<file path="src/rtl/idct_pkg.sv">
// Shared constants for the two-stage 4x4 IDCT datapath. The transpose buffer
// uses the sample width, block size and clip range. The coefficient and
// rounding constants belong to the row and column stages.
package idct_pkg;

    // Sample width of first-stage results (signed two's complement).
    localparam int DW = 25;

    // Block dimension. Only 4 is supported by the transpose buffer.
    localparam int N = 4;

    // 4-point IDCT butterfly coefficients.
    localparam int COEF_64 = 64;
    localparam int COEF_83 = 83;
    localparam int COEF_36 = 36;

    // Rounding applied after each IDCT stage: (x + RND_ADD) >>> RND_SHIFT.
    localparam int RND_ADD   = 64;
    localparam int RND_SHIFT = 7;

    // Saturation range for intermediate samples (used when clipping is built in).
    localparam int CLIP_MIN = -32768;
    localparam int CLIP_MAX = 32767;

    // Index types for walking a 4x4 block.
    typedef logic [3:0] raster_idx_t;   // row-major position within a block
    typedef logic [1:0] col_idx_t;      // column (or row) index

endpackage

</file>
<file path="src/rtl/idct_transpose_buf_if.sv">
// Streaming bus for the IDCT transpose buffer. The sample input side uses
// valid/ready, and the column output side uses valid/ready plus a last marker.
// The slave modport is the buffer. The master modport is the producer and
// consumer pair around it.
interface idct_transpose_buf_if #(
    parameter int DW = idct_pkg::DW
);

    logic          in_valid;
    logic          in_ready;
    logic [DW-1:0] in_data;

    logic          out_valid;
    logic          out_ready;
    logic [DW-1:0] out_d1;
    logic [DW-1:0] out_d2;
    logic [DW-1:0] out_d3;
    logic [DW-1:0] out_d4;
    logic          out_last;

    modport master (
        output in_valid, in_data, out_ready,
        input  in_ready, out_valid, out_d1, out_d2, out_d3, out_d4, out_last
    );

    modport slave (
        input  in_valid, in_data, out_ready,
        output in_ready, out_valid, out_d1, out_d2, out_d3, out_d4, out_last
    );

endinterface

</file>
<file path="src/rtl/tbuf_bank.sv">
// One 4x4 storage bank of the transpose buffer. It has a single-sample write
// port addressed by (row, col) and a combinational read port that returns a
// whole column (rows 0..3) at once. Storage is kept in flops rather than RAM
// because every column read touches all four rows in the same cycle.
module tbuf_bank
    import idct_pkg::*;
#(
    parameter int DW = idct_pkg::DW,
    parameter int N  = idct_pkg::N
) (
    input  logic                  clk,
    input  logic                  reset,
    input  logic                  wr_en,
    input  col_idx_t              wr_row,
    input  col_idx_t              wr_col,
    input  logic [DW-1:0]         wr_data,
    input  col_idx_t              rd_col,
    output logic [N-1:0][DW-1:0]  rd_data
);

    // Flat view of the cell registers for the column read mux.
    logic [DW-1:0] mem [N][N];

    genvar gi, gj;
    generate
        for (gi = 0; gi < N; gi++) begin : g_row
            for (gj = 0; gj < N; gj++) begin : g_col
                logic [DW-1:0] cell_q;
                logic [DW-1:0] cell_d;

                // Load the cell only when the write address selects it.
                always_comb begin
                    cell_d = cell_q;
                    if (wr_en && (wr_row == 2'(gi)) && (wr_col == 2'(gj))) begin
                        cell_d = wr_data;
                    end
                end

                // Cell register. Reset clears it so that stale data never leaks out.
                always_ff @(posedge clk or posedge reset) begin
                    if (reset) begin
                        cell_q <= '0;
                    end else begin
                        cell_q <= cell_d;
                    end
                end

                assign mem[gi][gj] = cell_q;
            end

            // Column read: element gi of the column is row gi at rd_col.
            assign rd_data[gi] = mem[gi][rd_col];
        end
    endgenerate

endmodule

</file>
<file path="src/rtl/idct_transpose_buf.sv">
// Ping-pong 4x4 transpose buffer between the row and column IDCT stages.
// Samples arrive in row-major raster order, one per accepted beat. Once a
// bank holds 16 samples it is emitted column by column while the other bank
// fills, so the buffer sustains one sample per cycle when the consumer keeps
// up.
// Optional build macro IDCT_CLIP_EN: saturate incoming samples to
// [CLIP_MIN, CLIP_MAX] before storing. Without it, samples are stored at full
// width.
module idct_transpose_buf
    import idct_pkg::*;
#(
    parameter int DW = idct_pkg::DW,
    parameter int N  = idct_pkg::N     // only 4 is supported
) (
    input  logic                 clk,
    input  logic                 reset,
    idct_transpose_buf_if.slave  bus
);

    // Control state.
    raster_idx_t wr_cnt_q,  wr_cnt_d;    // raster position of the next write
    col_idx_t    rd_col_q,  rd_col_d;    // column currently presented
    logic        wr_bank_q, wr_bank_d;   // bank being filled
    logic        rd_bank_q, rd_bank_d;   // bank being drained
    logic [1:0]  full_q,    full_d;      // per-bank "holds a complete block"

    logic                 in_ready;
    logic                 out_valid;
    logic                 wr_fire;
    logic                 rd_fire;
    logic [DW-1:0]        store_data;
    logic [1:0]           bank_wr_en;
    logic [N-1:0][DW-1:0] bank_col [2];
    logic [N-1:0][DW-1:0] rd_col_data;

    // Handshakes. A bank accepts writes until it is full. The output is
    // valid whenever the read bank is full.
    always_comb begin
        in_ready  = !full_q[wr_bank_q];
        out_valid = full_q[rd_bank_q];
        wr_fire   = bus.in_valid && in_ready;
        rd_fire   = out_valid && bus.out_ready;
    end

    // Sample conditioning ahead of storage.
    always_comb begin
`ifdef IDCT_CLIP_EN
        if ($signed(bus.in_data) > $signed(DW'(CLIP_MAX))) begin
            store_data = DW'(CLIP_MAX);
        end else if ($signed(bus.in_data) < $signed(DW'(CLIP_MIN))) begin
            store_data = DW'(CLIP_MIN);
        end else begin
            store_data = bus.in_data;
        end
`else
        store_data = bus.in_data;
`endif
    end

    // Next-state logic. The write side and the read side update
    // independently. When both complete a block in the same cycle they
    // touch different full flags, because a full write bank would have
    // blocked the write.
    always_comb begin
        wr_cnt_d  = wr_cnt_q;
        rd_col_d  = rd_col_q;
        wr_bank_d = wr_bank_q;
        rd_bank_d = rd_bank_q;
        full_d    = full_q;

        if (wr_fire) begin
            wr_cnt_d = wr_cnt_q + 4'd1;            // wraps 15 -> 0
            if (wr_cnt_q == 4'd15) begin
                full_d[wr_bank_q] = 1'b1;
                wr_bank_d         = !wr_bank_q;
            end
        end

        if (rd_fire) begin
            rd_col_d = rd_col_q + 2'd1;            // wraps 3 -> 0
            if (rd_col_q == 2'd3) begin
                full_d[rd_bank_q] = 1'b0;
                rd_bank_d         = !rd_bank_q;
            end
        end
    end

    // Control registers. An asynchronous reset drops any partly written or
    // partly read block.
    always_ff @(posedge clk or posedge reset) begin
        if (reset) begin
            wr_cnt_q  <= '0;
            rd_col_q  <= '0;
            wr_bank_q <= 1'b0;
            rd_bank_q <= 1'b0;
            full_q    <= '0;
        end else begin
            wr_cnt_q  <= wr_cnt_d;
            rd_col_q  <= rd_col_d;
            wr_bank_q <= wr_bank_d;
            rd_bank_q <= rd_bank_d;
            full_q    <= full_d;
        end
    end

    // Two storage banks. Only the bank selected by wr_bank sees the write.
    genvar gi;
    generate
        for (gi = 0; gi < 2; gi++) begin : g_bank
            assign bank_wr_en[gi] = wr_fire && (wr_bank_q == 1'(gi));

            tbuf_bank #(
                .DW (DW),
                .N  (N)
            ) u_bank (
                .clk     (clk),
                .reset   (reset),
                .wr_en   (bank_wr_en[gi]),
                .wr_row  (wr_cnt_q[3:2]),
                .wr_col  (wr_cnt_q[1:0]),
                .wr_data (store_data),
                .rd_col  (rd_col_q),
                .rd_data (bank_col[gi])
            );
        end
    endgenerate

    // Present the current column of the read bank. Its value depends only
    // on registered state, so it holds still while the consumer stalls.
    always_comb begin
        rd_col_data   = rd_bank_q ? bank_col[1] : bank_col[0];
        bus.in_ready  = in_ready;
        bus.out_valid = out_valid;
        bus.out_d1    = rd_col_data[0];
        bus.out_d2    = rd_col_data[1];
        bus.out_d3    = rd_col_data[2];
        bus.out_d4    = rd_col_data[3];
        bus.out_last  = (rd_col_q == 2'd3);
    end

endmodule

</file>
<file path="src/flat_wrapper.sv">
// flat-port wrapper written by rule: the top's interface ports become plain ports
module idct_transpose_buf_flat import idct_pkg::*;
#(
    parameter int DW = idct_pkg::DW,
    parameter int N  = idct_pkg::N                           
)
  (clk, reset, bus_in_valid, bus_in_data, bus_out_ready, bus_in_ready, bus_out_valid, bus_out_d1, bus_out_d2, bus_out_d3, bus_out_d4, bus_out_last);
  idct_transpose_buf_if #(.DW(DW)) bus_i ();
  input  logic clk;
  input  logic reset;
  input wire logic [$bits(bus_i.in_valid)-1:0] bus_in_valid;
  input wire logic [$bits(bus_i.in_data)-1:0] bus_in_data;
  input wire logic [$bits(bus_i.out_ready)-1:0] bus_out_ready;
  output wire logic [$bits(bus_i.in_ready)-1:0] bus_in_ready;
  output wire logic [$bits(bus_i.out_valid)-1:0] bus_out_valid;
  output wire logic [$bits(bus_i.out_d1)-1:0] bus_out_d1;
  output wire logic [$bits(bus_i.out_d2)-1:0] bus_out_d2;
  output wire logic [$bits(bus_i.out_d3)-1:0] bus_out_d3;
  output wire logic [$bits(bus_i.out_d4)-1:0] bus_out_d4;
  output wire logic [$bits(bus_i.out_last)-1:0] bus_out_last;
  assign bus_i.in_valid = bus_in_valid;
  assign bus_i.in_data = bus_in_data;
  assign bus_i.out_ready = bus_out_ready;
  assign bus_in_ready = bus_i.in_ready;
  assign bus_out_valid = bus_i.out_valid;
  assign bus_out_d1 = bus_i.out_d1;
  assign bus_out_d2 = bus_i.out_d2;
  assign bus_out_d3 = bus_i.out_d3;
  assign bus_out_d4 = bus_i.out_d4;
  assign bus_out_last = bus_i.out_last;
  idct_transpose_buf #(.DW(DW), .N(N)) u_core (.clk(clk), .reset(reset), .bus(bus_i));
endmodule
</file>
<file path="config.mk">
export PLATFORM = ihp-sg13g2
export DESIGN_NAME = idct_transpose_buf_flat
export DESIGN_NICKNAME = d
export VERILOG_FILES = /design/src/rtl/idct_pkg.sv /design/src/rtl/idct_transpose_buf_if.sv /design/src/rtl/tbuf_bank.sv /design/src/rtl/idct_transpose_buf.sv /design/src/flat_wrapper.sv
export SDC_FILE = /design/constraint.sdc
export NUM_CORES = 1
export LEC_CHECK = 0
export ABC_AREA = 1
export BUFFER_PORTS_ARGS = -buffer_cell sg13g2_buf_2
export CORE_UTILIZATION = 46
export DETAILED_ROUTE_END_ITERATION = 12
export PLACE_DENSITY = 0.69
export SYNTH_ARGS = -nofsm -noshare
export SYNTH_HDL_FRONTEND = slang
export SYNTH_HIERARCHICAL = 1
export SYNTH_SLANG_ARGS = --single-unit
</file>
<file path="constraint.sdc">
create_clock -name clk -period 15.4 [get_ports clk]
set_clock_uncertainty 0.05 [all_clocks]
set_input_delay 0.77 -clock clk [delete_from_list [all_inputs] [get_ports clk]]
set_output_delay 0.77 -clock clk [all_outputs]
set_load 0.01 [all_outputs]
</file>
# == Word level (Yosys, flattened, before mapping) ==
# Index checks and enable logic that the tools add are counted.
# word_totals
register_bits,810
input_bits,29
output_inout_bits,103
# classes
addsub,2
n_lt_le_gt_ge,5
n_eq_ne,8
mux,37
n_bitwise,5
reduce_logical,53
# op_table
cell,count
binary-select mux 25 bit (select 2 bit),8
2-to-1 mux 25 bit,16
2-to-1 mux 100 bit,1
logical AND 1 bit,46
== test 2 bit (second input constant),5
2-to-1 mux 2 bit,4
2-to-1 mux 1 bit,6
adder 4 x 1 -> 4 bit (second input constant),1
== test 2 x 1 -> 1 bit (second input constant),2
== test 4 bit (second input constant),1
zero test 2 bit,2
less-than comparator 1 x 2 -> 1 bit (second input constant),2
AND reduction 2 bit,2
>= comparator 3 bit (second input constant),1
zero test 1 bit,3
NOT 2 -> 3 bit,1
adder 2 x 1 -> 2 bit (second input constant),1
AND 2 bit,1
demux 1 bit (select 1 bit),2
>= comparator 1 bit (second input constant),2
NOT 2 bit,1
OR 2 bit,1
NOT 1 bit,1

# == Depth between registers and ports, before layout ==
# Gate-level depths: netlist of run 1.
# logic_depth
ltp_word,10
mapped_depth,10

# == Cells and area by module ==
# Netlist of run 1, hierarchy kept.
# modules_own_cells
module,n_inst,cells_per_inst,area_each_um2,seq_area_each_um2
tbuf_bank,2,2472,40591.6,19595.5
idct_transpose_buf,1,167,2796.0,489.9

# == Worst setup path before layout of run 1 ==
# No wires, ideal clock.
# synth_path
kind,in2reg
from,input port bus_in_valid
to,register u_core.g_bank[1].u_bank.g_row[1].g_col[0].cell_q[15]
setup_time_ps,118
arrival_time_ps,1536
t_required_ps,15232
path_slack_ps,13695
stages,10
path_buffers,3
cell_sequence,inv_1 > nor3_1 > inv_2 > nor2_2 > buf_4 > nand3_1 > buf_4 > buf_8 > nand2_1 > nand2_2
# synth_via
elab_chain_cells,4
# synth_lines
element,line,rtl
from (decl),flat_wrapper.sv:11,input wire logic [$bits(bus_i.in_valid)-1:0] bus_in_valid;
logical AND 1 bit,idct_transpose_buf.sv:41,wr_fire = bus.in_valid && in_ready;
logical AND 1 bit,idct_transpose_buf.sv:110,assign bank_wr_en[gi] = wr_fire && (wr_bank_q == 1'(gi));
net u_core.bank_wr_en[1],idct_transpose_buf.sv:32,logic [1:0] bank_wr_en;
logical AND 1 bit (2 in a row),tbuf_bank.sv:34,if (wr_en && (wr_row == 2'(gi)) && (wr_col == 2'(gj))) begin
to (signal assigned),tbuf_bank.sv:44,cell_q <= cell_d;
to (decl),tbuf_bank.sv:28,logic [DW-1:0] cell_q;
# The timed path passes the listed nets, and every way through them passes these cells.
# A chain may end at the register's enable or synchronous reset.

==> results.sh, run 1 <==
export IMPL_insertion_delay_ns=0.36
export IMPL_criticalPathCategory="flip-flop to primary output"
export IMPL_cts_setup_buffers=0
export IMPL_drv_fanout=1
export IMPL_crit_fanout=8
export IMPL_yosysTopAreaCell="dfrbpq_1"
export IMPL_dpl_hpwl_um=147000
export IMPL_hold_ws_ns=0.234
export IMPL_crit_path_start_kind="flip-flop"
export IMPL_crit_family="buffers and inverters"
export IMPL_crit_buf_inv=9
export IMPL_ys_ff_latch=810
export IMPL_die_area_um2=214000
export IMPL_critical_path_endpoint_type="primary output"
export IMPL_ant_nets=0
export IMPL_cts_sinks=810
export IMPL_syn_cell_area_um2=84000
export IMPL_tightest_slew_ns=0.609
export IMPL_hold_viol_final=0
export IMPL_peakVddDrop_uv=2690
export IMPL_row_count=112
export IMPL_cts_hold_buffers_added=0
export IMPL_cp_data_required_time_ns=14.58
export IMPL_antenna_cells=0
export IMPL_numPortBuffers=131
export IMPL_ys_warn_count=6
export IMPL_tapCellCount=0
export IMPL_drt_initial_drc_count=2425
export IMPL_synthTopCellsByCount="1,267 x nand2_1, 810 x dfrbpq_1, 608 x nand3_1"
export IMPL_ys_top_cells_by_area="dfrbpq_1 47%, nand2_1 11%, nand3_1 6.6%"
export IMPL_grt_use_metal2=0.265
export IMPL_cts_buffers_inserted=119
export IMPL_grt_overflow_total=0
export IMPL_grt_max_degree=17
export IMPL_start_util=0.465
export IMPL_grt_antenna_before_repair=0
export IMPL_period_minus_slack_ns=3.42
export IMPL_wl_um=191000
export IMPL_grt_usage=0.113
export IMPL_setup_viol=0
export IMPL_nNetsFinal=5670
export IMPL_cts_resized=0
export IMPL_drc=0
export IMPL_cpMostUsedCell="buf_1"
export IMPL_cp_slowest_stage_delay_ns=0.26
export IMPL_post_drt_wl_per_cell_um=33.7
export IMPL_drive_gt1_frac=0.163
export IMPL_r2r_worst_path_cells=11
export IMPL_synth_most_common_cell="nand2_1"
export IMPL_die_h_um=462
export IMPL_whs_path_depth=2
export IMPL_area_delta_synth_final_pct=3.49
export IMPL_failed_checks="max-fanout violations"
export IMPL_gp_congestion=0.578
export IMPL_avgSynthCellArea_um2=16.4
export IMPL_yosysSeqAreaShare=0.473
export IMPL_synthCells=5111
export IMPL_finalMaxSlewViolations=0
export IMPL_num_vias=37323
export IMPL_cts_buffer_depth=3
export IMPL_fmax_mhz=292
export IMPL_crit_chain="buf_1 -> buf_1 -> buf_1 -> buf_1 -> buf_1 -> buf_1 -> buf_1 -> buf_1 -> a21oi_1 -> a22oi_1 -> mux2_1 -> buf_2"
export IMPL_p_leak_nw=6360
export IMPL_finalCritPeriodShare=0.222
export IMPL_die_w_um=462
export IMPL_holdCritPathClass="flip-flop to flip-flop"
export IMPL_grt_pass1_wl_um=284000
export IMPL_viasPerCell=6.61
export IMPL_relSlewSlack=0.757
export IMPL_outcome="finished with violations"
export IMPL_ys_flop_type="dfrbpq_1"
export IMPL_grt_pass1_vias=37421
export IMPL_crit_slowest_cell="dfrbpq_1"
export IMPL_cap_violations=0
export IMPL_ioPinCount=132
export IMPL_cellPowerDensity_nw_per_um2=100
export IMPL_dr_pass1_iters=5
export IMPL_synth_cell_types=25
export IMPL_grt_setup_unrepaired="no"
export IMPL_metal4_usage=0.00348
export IMPL_synth_net_count=5140
export IMPL_tns_ns=0
export IMPL_path_depth=12
export IMPL_core_um2=181000
export IMPL_cts_tree="done"
export IMPL_busiest_layer="Metal2"
export IMPL_clk_pin_slew_worst_paths_ns=0.03
export IMPL_synth_top_area_frac=0.473
export IMPL_grt_util_metal3=0.190
export IMPL_cts_htree_levels=4
export IMPL_cts_root_buf="buf_16"
export IMPL_cp_arrival_ns=2.60
==> area by class of cell <==
cell class | count | area, um^2
flip-flops and latches | 810 | 39700
multi-input cells | 3586 | 33200
fillers | 10412 | 93700
repair buffers | 945 | 7100
inverters | 179 | 1060
clock buffers | 130 | 5900
==> layer usage <==
metal | up-vias | part of all wire | wire length [um]
Metal5 | - | 0.0022 | 414
Metal1 | 18424 | - | -
Metal4 | 24 | 0.049 | 9300
Metal3 | 1186 | 0.47 | 89200
Metal2 | 17689 | 0.48 | 91600
==> cell usage in the layout, fill, tap and decap left out <==
cell type / synthesis / final
nand4_1: 50 / 50
mux2_1: 100 / 100
nand2_2: 470 / 470
nor2b_1: 154 / 154
buf_1: 26 / 814
nor3_1: 53 / 53
o21ai_1: 1 / 1
nor2_1: 97 / 97
nand2_1: 1267 / 1267
nor2_2: 72 / 72
xnor2_1: 4 / 4
buf_2: 139 / 131
inv_2: 6 / 6
a22oi_1: 200 / 200
dfrbpq_1: 810 / 810
inv_8: 6 / 6
a21oi_1: 404 / 404
nor2b_2: 3 / 3
inv_1: 167 / 167
buf_16: 50 / 130
nand3_1: 608 / 608
nor3_2: 102 / 102
xor2_1: 1 / 1
==> kinds of logic (layout without fill, tap and decap cells) <==
family / after synthesis / in the layout / synth area share
compound gates: 605 / 605 / 0.0696
flops: 810 / 810 / 0.473
mux: 100 / 100 / 0.0216
simple gates: 2876 / 2876 / 0.303
xor+xnor: 5 / 5 / 0.000864
buf+inv: 715 / 1254 / 0.132
==> stage by stage <==
step	util	std cells	total power [mW]	worst slack, ns	instance area [um^2]
finish	0.481	5650	8.71	11.98	86900
global route	0.481	5650	9.08	11.74	86900
CTS	0.481	5650	8.68	11.97	86900
detailed placement	0.448	5520	6.81	12.28	81000
global placement	0.448	5520	6.76	12.33	81000
floorplan	-	5111	6.03	7.64	84000
==> sequential cells by signal (all words and copies together) (netlist names) <==
name                                     flops
u_core/full_q                                2
u_core/rd_col_q                              2
u_core/wr_bank_q                             1
u_core/wr_cnt_q                              4
u_core/g_bank.u_bank/g_row.g_col.cell_q    800
u_core/rd_bank_q                             1
==> worst reg2reg max path, stage delays in order, from the launching register on <==
cell	delay, ns
dfrbpq_1	0.23
inv_1	0.08
nor3_1	0.26
inv_2	0.10
nor3_2	0.48
buf_1	0.27
buf_1	0.22
buf_1	0.19
buf_1	0.18
buf_1	0.18
nand3_1	0.09
nand2_1	0.06
==> report_power, final <==
| group | switching (mW) | internal, mW |
|---|---|---|
| Clock | 0.644 | 1.22 |
| Combinational | 1.77 | 0.920 |
| Sequential | 0.292 | 3.85 |
==> worst paths after layout <==
check                              startpoint  slack, ns               end
max in group asynchronous               reset      12.66         async pin
max                        u_core/rd_col_q[0]      11.98    bus_out_d2[12]
min                                 flip-flop       0.23         flip-flop
min reg2reg                         flip-flop       0.23         flip-flop
min in group asynchronous               reset       0.70  u_core/rd_bank_q
max reg2reg                  u_core/wr_bank_q      12.88         flip-flop
Power figures use the tool's default switching activity.
==> run 2: changes to the inputs <==
--- a/config.mk
+++ b/config.mk
@@ -5,11 +5,11 @@
 export SDC_FILE = /design/constraint.sdc
 export NUM_CORES = 1
 export LEC_CHECK = 0
-export ABC_AREA = 1
+export ABC_AREA = 0
 export BUFFER_PORTS_ARGS = -buffer_cell sg13g2_buf_2
 export CORE_UTILIZATION = 46
 export DETAILED_ROUTE_END_ITERATION = 12
-export PLACE_DENSITY = 0.69
+export PLACE_DENSITY = 0.7
 export SYNTH_ARGS = -nofsm -noshare
 export SYNTH_HDL_FRONTEND = slang
 export SYNTH_HIERARCHICAL = 1
==> constraint.sdc (replaced) <==
create_clock -name clk -period 3.43 [get_ports clk]
set_clock_uncertainty 0.05 [all_clocks]
set_input_delay 0.1715 -clock clk [delete_from_list [all_inputs] [get_ports clk]]
set_output_delay 0.1715 -clock clk [all_outputs]
set_load 0.01 [all_outputs]
==> results.sh, run 2 <==
export IMPL_die_area_um2=176000
export IMPL_cap_violations=0
export IMPL_synth_net_count=2285
export IMPL_crit_fanout=8
export IMPL_largest_reg_flops=800
export IMPL_antenna_cells=0
export IMPL_cp_arrival_ns=2.23
export IMPL_row_count=101
export IMPL_grt_setup_unrepaired="no"
export IMPL_layout_common_cells="810 x dfrbpq_1, 800 x mux2_1, 385 x buf_1, 200 x mux4_1, 175 x buf_2"
export IMPL_viasPerCell=7.48
export IMPL_cts_buffers_inserted=119
export IMPL_finalMaxSlewViolations=0
export IMPL_outcome="finished with violations"
export IMPL_cts_htree_levels=4
export IMPL_period_minus_slack_ns=2.46
export IMPL_avgSynthCellArea_um2=30.2
export IMPL_fin_total_pwr_mw=38.8
export IMPL_finalNonFillerCells=2715
export IMPL_layout_commonest_cell="dfrbpq_1"
export IMPL_cellPowerDensity_nw_per_um2=514
export IMPL_nNetsFinal=2735
export IMPL_gp_congestion=0.516
export IMPL_clockPowerShare=0.213
export IMPL_tapCellCount=0
export IMPL_post_drt_wl_per_cell_um=46.5
export IMPL_p_sw_frac=0.213
export IMPL_crit_chain="buf_1 -> buf_2 -> buf_1 -> mux4_1 -> mux2_1 -> buf_2"
export IMPL_grt_overflow_total=0
export IMPL_num_vias=20309
export IMPL_cts_root_buf="buf_16"
export IMPL_power_frac_comb=0.269
export IMPL_failed_checks="max-fanout violations"
export IMPL_cp_slowest_stage_delay_ns=0.38
export IMPL_tns_ns=0
export IMPL_setup_viol=0
export IMPL_cts_tree="done"
export IMPL_yosysTopAreaCell="dfrbpq_1"
export IMPL_crit_path_start_kind="flip-flop"
export IMPL_syn_cell_area_um2=68200
export IMPL_p_int_mw=30.5
export IMPL_ys_flop_type="dfrbpq_1"
export IMPL_core_um2=147000
export IMPL_p_leak_nw=5100
export IMPL_power_frac_seq=0.517
export IMPL_synth_top_area_frac=0.582
export IMPL_grt_max_degree=17
export IMPL_whs_path_depth=2
export IMPL_area_delta_synth_final_pct=10.5
export IMPL_die_w_um=420
export IMPL_fillers=7228
export IMPL_drc=0
export IMPL_dpl_hpwl_um=94000
export IMPL_relSlewSlack=0.615
export IMPL_drv_fanout=1
export IMPL_cts_setup_buffers=0
export IMPL_ys_top_cells_by_area="dfrbpq_1 58%, mux2_1 21%, mux4_1 11%"
export IMPL_peakVddDrop_uv=6380
export IMPL_synth_most_common_cell="dfrbpq_1"
export IMPL_grt_antenna_before_repair=0
export IMPL_tightest_slew_ns=0.965
export IMPL_drive_gt1_frac=0.155
export IMPL_synth_cell_types=24
export IMPL_critical_path_endpoint_type="primary output"
export IMPL_cp_data_required_time_ns=3.21
export IMPL_r2r_worst_path_cells=7
export IMPL_cts_sinks=810
export IMPL_ant_nets=0
export IMPL_finalCritPeriodShare=0.716
export IMPL_crit_slowest_cell="dfrbpq_1"
export IMPL_drt_initial_drc_count=903
export IMPL_clk_pin_slew_worst_paths_ns=0.03
export IMPL_hold_viol_final=0
export IMPL_start_util=0.465
export IMPL_insertion_delay_ns=0.35
export IMPL_synthTopCellsByCount="810 x dfrbpq_1, 800 x mux2_1, 200 x mux4_1"
export IMPL_ioPinCount=132
export IMPL_hold_ws_ns=0.0763
export IMPL_grt_usage=0.0915
export IMPL_grt_pass1_vias=22983
export IMPL_die_h_um=420
export IMPL_synthCells=2256
export IMPL_holdCritPathClass="primary input to flip-flop"
export IMPL_criticalPathCategory="flip-flop to primary output"
export IMPL_wl_um=126000
export IMPL_top_register="u_core/g_bank.u_bank/g_row.g_col.cell_q"
export IMPL_ys_warn_count=6
export IMPL_numPortBuffers=131
export IMPL_fmax_mhz=407
export IMPL_cts_buffer_depth=3
export IMPL_ys_ff_latch=810
export IMPL_grt_pass1_wl_um=188000
export IMPL_dp_cells=2562
export IMPL_reg_top3="u_core/g_bank.u_bank/g_row.g_col.cell_q (800), u_core/wr_cnt_q (4)"
export IMPL_p_sw_mw=8.26
export IMPL_dr_pass1_iters=5
export IMPL_yosysSeqAreaShare=0.582
run 2: cell count changes after synthesis, moves of 119 or more:
| cell | before | now |
|---|---|---|
| buf_4 | 135 | 16 |
| a22oi_1 | 200 | 0 |
| a21oi_1 | 404 | 0 |
| nand2_1 | 1267 | 6 |
| nand2_2 | 470 | 0 |
| nor2b_1 | 154 | 1 |
| mux4_1 | 0 | 200 |
| inv_1 | 167 | 10 |
| nand3_1 | 608 | 6 |
| mux2_1 | 100 | 800 |
run 2: layout make-up:
cell class / count / area, um^2 / area share
sequential: 810 / 39700 / 0.526
multi-input combinational: 1178 / 24900 / 0.331
timing repair buffer: 587 / 4820 / 0.0639
clock buffer: 130 / 5900 / 0.0782
inverter: 10 / 65.3 / 0.000866
run 2: logic make-up after synthesis:
family,count (synthesis),synth area share
muxes,1102,0.354
AOI/OAI and AO/OA,6,0.000798
buffers and inverters,268,0.0526
xor gates and xnor gates,6,0.00128
and+or+nand+nor,64,0.00905
DFF,810,0.582
run 2: metrics by stage:
step / cell area (um^2) / util / worst slack [ns]
CTS: 75400 / 0.514 / 0.868
finish: 75400 / 0.514 / 0.974
floorplan: 68200 / - / 1.27
global placement: 69100 / 0.471 / 1.16
global route: 75400 / 0.514 / 0.819
detailed placement: 69100 / 0.471 / 0.953
run 2: layer usage:
metal   routed length (um)  GRT usage
Metal2               66600      0.218
Metal3               58200      0.152
Metal4                1560    0.00146
Metal5                  34          0
run 2: path summary, 6_finish.rpt:
kind	startpoint	to	slack, ns
min	bus_in_data[24]	flip-flop	0.08
max in group asynchronous	reset	async pin	2.05
min in group asynchronous	reset	async pin	0.10
max	u_core/rd_col_q[1]	bus_out_d4[4]	0.97
max reg2reg	u_core/wr_cnt_q[1]	flip-flop	1.15
min reg2reg	u_core/wr_cnt_q[3]	u_core/wr_cnt_q[3]	0.24
run 2: what timing repair did:
item	4_1_cts	5_1_grt
hold buffers	23	0
endpoints found under the hold margin	79	0
gates resized for setup	0	0
run 2: worst max-delay path: cells and delay by family, from the launching register on:
kind / cells / cell delay (ns)
buffers and inverters: 4 / 1.01
DFF: 1 / 0.38
muxes: 2 / 0.48
run 2: power groups by stage:
| stage | Combinational [mW] | Sequential (mW) | Clock [mW] |
|---|---|---|---|
| floorplan | 7.96 | 19.6 | 0 |
| global placement | 10.4 | 19.9 | 0 |
| detailed placement | 10.5 | 20.1 | 0 |
| CTS | 10.6 | 20.0 | 8.30 |
| global route | 11.2 | 20.3 | 8.63 |
| finish | 10.4 | 20.1 | 8.27 |
==> run 3: changes to the inputs <==
==> constraint.sdc (replaced) <==
create_clock -name clk -period 2.4 [get_ports clk]
set_clock_uncertainty 0.05 [all_clocks]
set_input_delay 0.12 -clock clk [delete_from_list [all_inputs] [get_ports clk]]
set_output_delay 0.12 -clock clk [all_outputs]
set_load 0.01 [all_outputs]
==> results.sh, run 3 (synthesis results as in run 2) <==
export IMPL_outcome="finished with violations"
export IMPL_failed_checks="max-fanout violations"
export IMPL_drt_initial_drc_count=911
export IMPL_dpl_hpwl_um=96000
export IMPL_tns_ns=0
export IMPL_p_leak_nw=5070
export IMPL_fillers=7168
export IMPL_crit_fanout=8
export IMPL_gp_congestion=0.513
export IMPL_power_frac_seq=0.515
export IMPL_r2r_worst_path_cells=7
export IMPL_period_minus_slack_ns=2.07
export IMPL_top_register="u_core/g_bank.u_bank/g_row.g_col.cell_q"
export IMPL_cp_arrival_ns=1.90
export IMPL_dr_pass1_iters=5
export IMPL_die_area_um2=176000
export IMPL_cts_sinks=810
export IMPL_crit_path_start_kind="flip-flop"
export IMPL_grt_usage=0.0928
export IMPL_start_util=0.465
export IMPL_antenna_cells=0
export IMPL_numPortBuffers=131
export IMPL_row_count=101
export IMPL_whs_path_depth=3
export IMPL_cts_hold_buffers_added=27
export IMPL_drive_gt1_frac=0.174
export IMPL_wl_um=128000
export IMPL_nNetsFinal=2789
export IMPL_final_area_um2=76200
export IMPL_num_vias=20661
export IMPL_power_frac_comb=0.272
export IMPL_grt_antenna_before_repair=1
export IMPL_insertion_delay_ns=0.35
export IMPL_metal4_length_um=1620
export IMPL_critical_path_endpoint_type="primary output"
export IMPL_ant_nets=0
export IMPL_cts_setup_buffers=0
export IMPL_placed_area_um2=69800
export IMPL_setup_ws_ns=0.333
export IMPL_area_delta_synth_final_pct=11.7
export IMPL_p_int_mw=43.7
export IMPL_finalMaxSlewViolations=0
export IMPL_cts_htree_levels=4
export IMPL_fmax_mhz=484
export IMPL_finalCritPeriodShare=0.861
export IMPL_criticalPathCategory="flip-flop to primary output"
export IMPL_ioPinCount=132
export IMPL_clk_pin_slew_worst_paths_ns=0.03
export IMPL_cts_buffer_depth=3
export IMPL_p_sw_frac=0.214
export IMPL_utilization=0.519
export IMPL_drc=0
export IMPL_cap_violations=0
export IMPL_grt_setup_unrepaired="no"
export IMPL_layout_common_cells="810 x dfrbpq_1, 800 x mux2_1, 373 x buf_1, 220 x buf_2, 200 x mux4_1"
export IMPL_grt_max_degree=17
export IMPL_cp_data_required_time_ns=2.23
export IMPL_drv_fanout=1
export IMPL_viasPerCell=7.46
export IMPL_grt_pass1_vias=23194
export IMPL_tapCellCount=0
export IMPL_p_sw_mw=11.9
export IMPL_setup_viol=0
export IMPL_drt_metal2_wl_um=67600
export IMPL_cellPowerDensity_nw_per_um2=731
export IMPL_peakVddDrop_uv=8960
export IMPL_die_h_um=420
export IMPL_cts_resized=0
export IMPL_clockPowerShare=0.213
export IMPL_cts_tree="done"
export IMPL_largest_reg_flops=800
export IMPL_dpl_worst_slack_ns=0.450
export IMPL_fin_total_pwr_mw=55.7
export IMPL_reg_top3="u_core/g_bank.u_bank/g_row.g_col.cell_q (800), u_core/wr_cnt_q (4)"
export IMPL_post_drt_wl_per_cell_um=46.2
export IMPL_die_w_um=420
export IMPL_hold_viol_final=0
export IMPL_cts_root_buf="buf_16"
export IMPL_cts_buffers_inserted=119
export IMPL_wl_metal3_um=58800
export IMPL_layout_commonest_cell="dfrbpq_1"
export IMPL_core_um2=147000
export IMPL_grt_overflow_total=0
export IMPL_tightest_slew_ns=0.573
export IMPL_holdCritPathClass="primary input to flip-flop"
export IMPL_relSlewSlack=0.772
export IMPL_grt_pass1_wl_um=190000
## run 3: cell count changes in the layout (fill, tap and decap cells not counted), sizes merged
| cell | delta |
|---|---|
| buf | +50 |
| dlygate4sd3 | +4 |
## run 3: final timing paths
path                               startpoint                  to  slack [ns]
max                        u_core/rd_col_q[0]       bus_out_d2[3]        0.33
max in group asynchronous               reset           async pin        0.97
min reg2reg                u_core/wr_cnt_q[3]  u_core/wr_cnt_q[3]        0.25
max reg2reg                  u_core/full_q[1]           flip-flop        0.48
min                           bus_in_data[16]           flip-flop        0.16
min in group asynchronous               reset  u_core/wr_cnt_q[3]        0.42
## run 3: routing by layer
metal	part of all wire	GRT usage	vias to the layer above
Metal5	0.00017	0	-
Metal4	0.013	0.000826	8
Metal3	0.46	0.154	214
Metal2	0.53	0.222	10259
Metal1	-	-	10180
## run 3: worst max-delay path, cell delays in order (launching register included)
cell,delay [ns]
dfrbpq_1,0.41
buf_8,0.19
buf_1,0.29
mux4_1,0.32
mux2_1,0.21
buf_2,0.12
## run 3: power groups by stage
| stage | registers [mW] | logic, mW | clock network (mW) |
|---|---|---|---|
| 5_1_grt | 29.1 | 16.2 | 12.3 |
| 6_report | 28.7 | 15.1 | 11.8 |
| 3_3_place_gp | 28.5 | 15.0 | 0 |
| 3_5_place_dp | 28.8 | 15.2 | 0 |
| 4_1_cts | 28.7 | 15.3 | 11.9 |
| 2_1_floorplan | 28.0 | 11.4 | 0 |
## run 3: layout make-up
cell class	count	area, um^2	share of cell area
Sequential cell	810	39700	0.521
Multi-Input combinational cell	1178	24900	0.327
Clock buffer	130	5900	0.0774
Timing Repair Buffer	641	5590	0.0734
Inverter	10	65.3	0.000858
## run 3: metrics by stage
| step | hold WS [ns] | std cells |
|---|---|---|
| 3_3_place_gp | 0.233 | 2612 |
| 5_1_grt | 0.0962 | 2769 |
| 4_1_cts | 0.101 | 2769 |
| 3_5_place_dp | 0.240 | 2612 |
| 6_report | 0.165 | 2769 |
| 2_1_floorplan | 0.185 | 2256 |
